[src/rtl/stopwatch_core.sv]
// BCD stopwatch/countdown with pause, field-selective adjust, up/down count and expiry.
// Single clock; all outputs registered; strobes act one cycle after they are sampled.
module stopwatch_core #(
    parameter int MIN_DIGITS = 2
) (
    input  logic                    clk,
    input  logic                    reset,
    input  logic                    tick_1hz,
    input  logic                    tick_adj,
    input  logic                    pause,
    input  logic                    adjust,
    input  logic                    select,
    input  logic                    dir,
    output logic [4*MIN_DIGITS-1:0] min_bcd,
    output logic [3:0]              sec1,
    output logic [3:0]              sec0,
    output logic                    running,
    output logic                    expired,
    output logic                    wrap
);

    typedef enum logic [1:0] {S_RUN, S_PAUSE, S_ADJ, S_EXPIRED} state_t;

    state_t state;
    logic   resume_run;

    logic [4*MIN_DIGITS-1:0] min_inc;
    logic [4*MIN_DIGITS-1:0] min_dec;
    logic                    min_max;
    logic                    min_zero;
    logic [3:0]              sec0_inc, sec1_inc, sec0_dec, sec1_dec;
    logic                    sec_carry, sec_borrow;

    // Minute digits ripple with explicit per-digit carry and borrow.
    always_comb begin
        logic       carry;
        logic       borrow;
        logic [3:0] d;
        min_inc  = min_bcd;
        min_dec  = min_bcd;
        min_max  = 1'b1;
        min_zero = 1'b1;
        carry    = 1'b1;
        borrow   = 1'b1;
        d        = 4'd0;
        for (int i = 0; i < MIN_DIGITS; i++) begin
            d = min_bcd[4*i +: 4];
            if (d != 4'd9) min_max = 1'b0;
            if (d != 4'd0) min_zero = 1'b0;
            if (carry) begin
                if (d == 4'd9) begin
                    min_inc[4*i +: 4] = 4'd0;
                end else begin
                    min_inc[4*i +: 4] = d + 4'd1;
                    carry = 1'b0;
                end
            end
            if (borrow) begin
                if (d == 4'd0) begin
                    min_dec[4*i +: 4] = 4'd9;
                end else begin
                    min_dec[4*i +: 4] = d - 4'd1;
                    borrow = 1'b0;
                end
            end
        end
    end

    assign sec_carry  = (sec1 == 4'd5) && (sec0 == 4'd9);
    assign sec_borrow = (sec1 == 4'd0) && (sec0 == 4'd0);
    assign sec0_inc   = (sec0 == 4'd9) ? 4'd0 : sec0 + 4'd1;
    assign sec1_inc   = (sec0 != 4'd9) ? sec1 : ((sec1 == 4'd5) ? 4'd0 : sec1 + 4'd1);
    assign sec0_dec   = (sec0 == 4'd0) ? 4'd9 : sec0 - 4'd1;
    assign sec1_dec   = (sec0 != 4'd0) ? sec1 : ((sec1 == 4'd0) ? 4'd5 : sec1 - 4'd1);

    always_ff @(posedge clk) begin
        if (reset) begin
            state      <= S_RUN;
            resume_run <= 1'b1;
            min_bcd    <= '0;
            sec1       <= 4'd0;
            sec0       <= 4'd0;
            running    <= 1'b1;
            expired    <= 1'b0;
            wrap       <= 1'b0;
        end else begin
            wrap <= 1'b0;
            if (adjust) begin
                state   <= S_ADJ;
                running <= 1'b0;
                expired <= 1'b0;
                if (state != S_ADJ) resume_run <= (state == S_RUN);
                // Adjust always counts up; seconds never carry into minutes.
                if (tick_adj) begin
                    if (select) begin
                        sec1 <= sec1_inc;
                        sec0 <= sec0_inc;
                    end else begin
                        min_bcd <= min_inc;
                    end
                end
            end else begin
                case (state)
                    S_ADJ: begin
                        state   <= resume_run ? S_RUN : S_PAUSE;
                        running <= resume_run;
                    end
                    S_RUN: begin
                        if (pause) begin
                            state   <= S_PAUSE;
                            running <= 1'b0;
                        end else if (tick_1hz) begin
                            if (!dir) begin
                                sec1 <= sec1_inc;
                                sec0 <= sec0_inc;
                                if (sec_carry) min_bcd <= min_inc;
                                wrap <= sec_carry && min_max;
                            end else if (sec_borrow && min_zero) begin
                                state   <= S_EXPIRED;
                                running <= 1'b0;
                                expired <= 1'b1;
                            end else begin
                                sec1 <= sec1_dec;
                                sec0 <= sec0_dec;
                                if (sec_borrow) min_bcd <= min_dec;
                            end
                        end
                    end
                    S_PAUSE: begin
                        if (pause) begin
                            state   <= S_RUN;
                            running <= 1'b1;
                        end
                    end
                    S_EXPIRED: begin
                        if (!dir) begin
                            state   <= S_PAUSE;
                            expired <= 1'b0;
                        end
                    end
                    default: begin
                        state   <= S_RUN;
                        running <= 1'b1;
                        expired <= 1'b0;
                    end
                endcase
            end
        end
    end

endmodule
[config.mk]
export PLATFORM = asap7
export DESIGN_NAME = stopwatch_core
export DESIGN_NICKNAME = d
export VERILOG_FILES = /design/src/rtl/stopwatch_core.sv
export SDC_FILE = /design/constraint.sdc
export NUM_CORES = 1
export LEC_CHECK = 0
export ABC_AREA = 1
export BUFFER_PORTS_ARGS = -buffer_cell BUFx2_ASAP7_75t_R
export CORE_MARGIN = 1.2
export CORE_UTILIZATION = 58
export CORNER = TC
export CTS_CLUSTER_SIZE = 14
export DETAILED_ROUTE_END_ITERATION = 10
export GPL_ROUTABILITY_DRIVEN = 1
export PLACE_DENSITY = 0.89
export SLEW_MARGIN = 20
export SYNTH_ARGS = -nofsm -noshare
export SYNTH_HDL_FRONTEND = slang
export SYNTH_SLANG_ARGS = --single-unit
[constraint.sdc]
# times in ps, capacitances in fF
create_clock -name clk -period 830 [get_ports clk]
set_clock_uncertainty 5 [all_clocks]
set_input_delay 166 -clock clk [delete_from_list [all_inputs] [get_ports clk]]
set_output_delay 166 -clock clk [all_outputs]
set_load 1 [all_outputs]
==> results.toml <==
[finish]
nNetsFinal = 286
layout_commonest_cell = "INVx1"
area_growth_pct = 11.2
fin_util_pct = 67.3
diodes = 0
layoutNonFillerInstCount = 327
most-common-layout-cells = "39 x INVx1, 36 x NAND2x1, 29 x BUFx2"
nFillCells = 260
final_layout_size_suffix_gt1_share_pct = 28.2

[routing]
viasPerCell = 6.21
ant_nets = 0
firstDrtPassIters = 2
drt-initial-drc-count = 15
drt-wirelength-per-cell_um = 1.44
drc = 0
num_vias = 2030
routed_wl_um = 471

[sta]
drv_slew = 0
setup_tns_ps = 0
tightest_slew_ps = 93.4
slew_headroom_pct = 70.8
setup_viol = 0
rsz0062_at_grt = "false"
hold_viol_final = 0
period_share_pct = 48.2
fin_crit_ps = 400
fmax_ghz = 2.50

[floorplanning]
die_area_um2 = 87.4
die_y_um = 9.35
fp.dieW_um = 9.35
core_um2 = 46.3
num_rows = 25
num_io_pins = 27
initial_core_util_pct = 60.5

[cts]
cts_sinks = 22
cts_tree = "built"
cts_buffer_depth = 2
clk_pin_slew_ps = 40
cts_root_buffer = "BUFx2"
cts_resized = 0
clk_latency_ps = 50
cts_setup_buffers = 0
cts_buffers = 3
h-tree-depth = 1
hold_buffers = 0

[synth]
syn_area_um2 = 28.0
ys_warn_count = 1
synth_cells = 252
ys_seq_elements = 22
syn_area_per_cell_um2 = 0.111
seq_area_frac_synth_pct = 22.9
synthDistinctLibCells = 28
syn_nets = 260

[setup_path]
cp_top_family = "simple AND/OR/NAND/NOR gates"
startpoint_type = "input port"
worstPathRequired_ps = 864
cpMostUsedCell = "NOR2x2"
path_cells = "BUFx2 > NOR2x2 > OAI21x1 > NAND3x1 > NOR2x2 > NAND2x2 > NOR2x2 > AO21x2 > NOR2x2"
r2r-start = "sec1[0]$_SDFFE_PP0P_"
crit_fanout = 15
cp-end-kind = "flip-flop"
cp_slowest_stage_delay_ps = 46
crit_arrival_ps = 434
r2r_cells = 9
critPathBufInv = 1
cp_slowest_cell = "NOR2x2"
r2r_slack_ps = 508
path_class = "in -> reg"
worstReg2RegEnd = "min_bcd[7]$_SDFFE_PP0P_"

[hold_path]
hold_end = "sec0[2]$_SDFFE_PP0P_"
hp-class = "reg -> reg"
hp-start = "sec0[2]$_SDFFE_PP0P_"
hold_depth = 1

[pwr]
p_int_uw = 49.0
pwr-share-clk_pct = 18.6
power_frac_comb_pct = 36.2
power.static_leakage_uw = 0.0267
p_per_area_mw_per_mm2 = 2550
p_total_uw = 79.5
sequentialPowerShare_pct = 45.1
p_sw_share_pct = 38.4
p_switching_uw = 30.6
irDropWorstVdd_mv = 0.593

[job]
drv_cap = 0

[placed_design]
dpl.cell_count = 323
place_hpwl_um = 391
gp_congestion = 0.498
portBuffers = 26

[status]
status = "finished, final reports clean"

[global_route]
grt_pass1_wl_um = 808
grtUsageTotal_pct = 6.98
grt-ovfl-total = 0
grt_pass1_vias = 1874
grt_max_degree = 20
state kept, by name, summed over array words and instances (netlist names):
| register | count |
|---|---|
| resume_run | 1 |
| running | 1 |
| expired | 1 |
| sec0 | 4 |
| min_bcd | 8 |
| wrap | 1 |
| sec1 | 4 |
| state | 2 |
cells in the mapped netlist:
master / count / area (µm²)
OAI21x1: 11 / 1.28
NAND2x1: 36 / 3.15
BUFx2: 3 / 0.219
NOR3x1: 1 / 0.160
NOR2x1: 26 / 2.27
XOR2x2: 5 / 0.802
DFFHQNx1: 22 / 6.42
AND4x1: 1 / 0.102
INVx2: 5 / 0.292
OR3x1: 9 / 0.787
AO21x1: 17 / 1.49
OAI22x1: 2 / 0.292
AOI221x1: 1 / 0.204
OA21x2: 10 / 1.02
OA211x2: 2 / 0.233
AOI21x1: 20 / 2.33
NAND3x1: 3 / 0.481
OR4x1: 1 / 0.102
NAND2x2: 8 / 1.17
NAND3x2: 1 / 0.292
NOR2x2: 8 / 1.17
AND5x1: 1 / 0.117
AND2x2: 8 / 0.700
BUFx6f: 2 / 0.292
AOI22x1: 1 / 0.146
AND3x1: 8 / 0.700
AO21x2: 1 / 0.102
INVx1: 39 / 1.71
cell type report:
type	count	area [µm²]	share of cell area (%)
sequential	22	6.42	20.6
clock buffer	3	0.219	0.702
inverter	44	2.00	6.41
timing repair buffer	26	1.90	6.08
clock inverter	1	0.0729	0.234
multi-input combinational	181	19.1	61.3
tap	50	1.46	4.68
worst max path at each step:
stage | start | to | slack (ps) | cells past startpoint
after floorplan | adjust | min_bcd[5]$_SDFFE_PP0P_ | 439 | 9
after global placement | adjust | min_bcd[5]$_SDFFE_PP0P_ | 378 | 9
after detailed placement | adjust | min_bcd[5]$_SDFFE_PP0P_ | 373 | 9
after CTS | adjust | min_bcd[5]$_SDFFE_PP0P_ | 433 | 9
after global routing | adjust | min_bcd[5]$_SDFFE_PP0P_ | 419 | 9
final | adjust | min_bcd[5]$_SDFFE_PP0P_ | 430 | 9
cells by family after synthesis:
kind of cell           after synthesis  share of synthesized area, %
AO/OA/AOI/OAI                       65                          25.3
XOR/XNOR                             5                          2.86
AND/OR/NAND/NOR                    111                          40.0
buffers and inverters               49                          8.95
flip-flops                          22                          22.9
metrics by stage:
step           hold WS (ps)  cell area, µm²  setup slack, ps
3_3_place_gp           58.8            30.9              378
2_1_floorplan          56.6            28.0              439
6_report               56.6            31.2              430
3_5_place_dp           59.1            30.9              373
4_1_cts                57.1            31.2              433
5_1_grt                59.4            31.2              419
worst reg2reg max path, delay by kind of cell, from the launching register on:
family / cells / stage delay [ps]
AOI/OAI and AO/OA: 3 / 72
DFF: 1 / 88
and+or+nand+nor: 6 / 141
per-layer routing:
| layer | vias up | GRT usage, % | wire length, µm |
|---|---|---|---|
| M2 | 1053 | 15.7 | 183 |
| M7 | - | 0 | 0 |
| M5 | 0 | 2.33 | 13 |
| M6 | 0 | 0 | 0 |
| M3 | 104 | 13.9 | 234 |
| M1 | 856 | - | - |
| M4 | 17 | 1.82 | 39 |
power by group through the flow:
stage	registers [µW]	logic, µW	clock network [µW]
after global routing	36.1	30.4	16.0
final	35.9	28.8	14.8
after global placement	37.3	28.6	0
after CTS	35.9	28.9	15.2
after detailed placement	37.4	28.9	0
after floorplan	37.0	25.6	0
(Power assumes the default switching activity.)
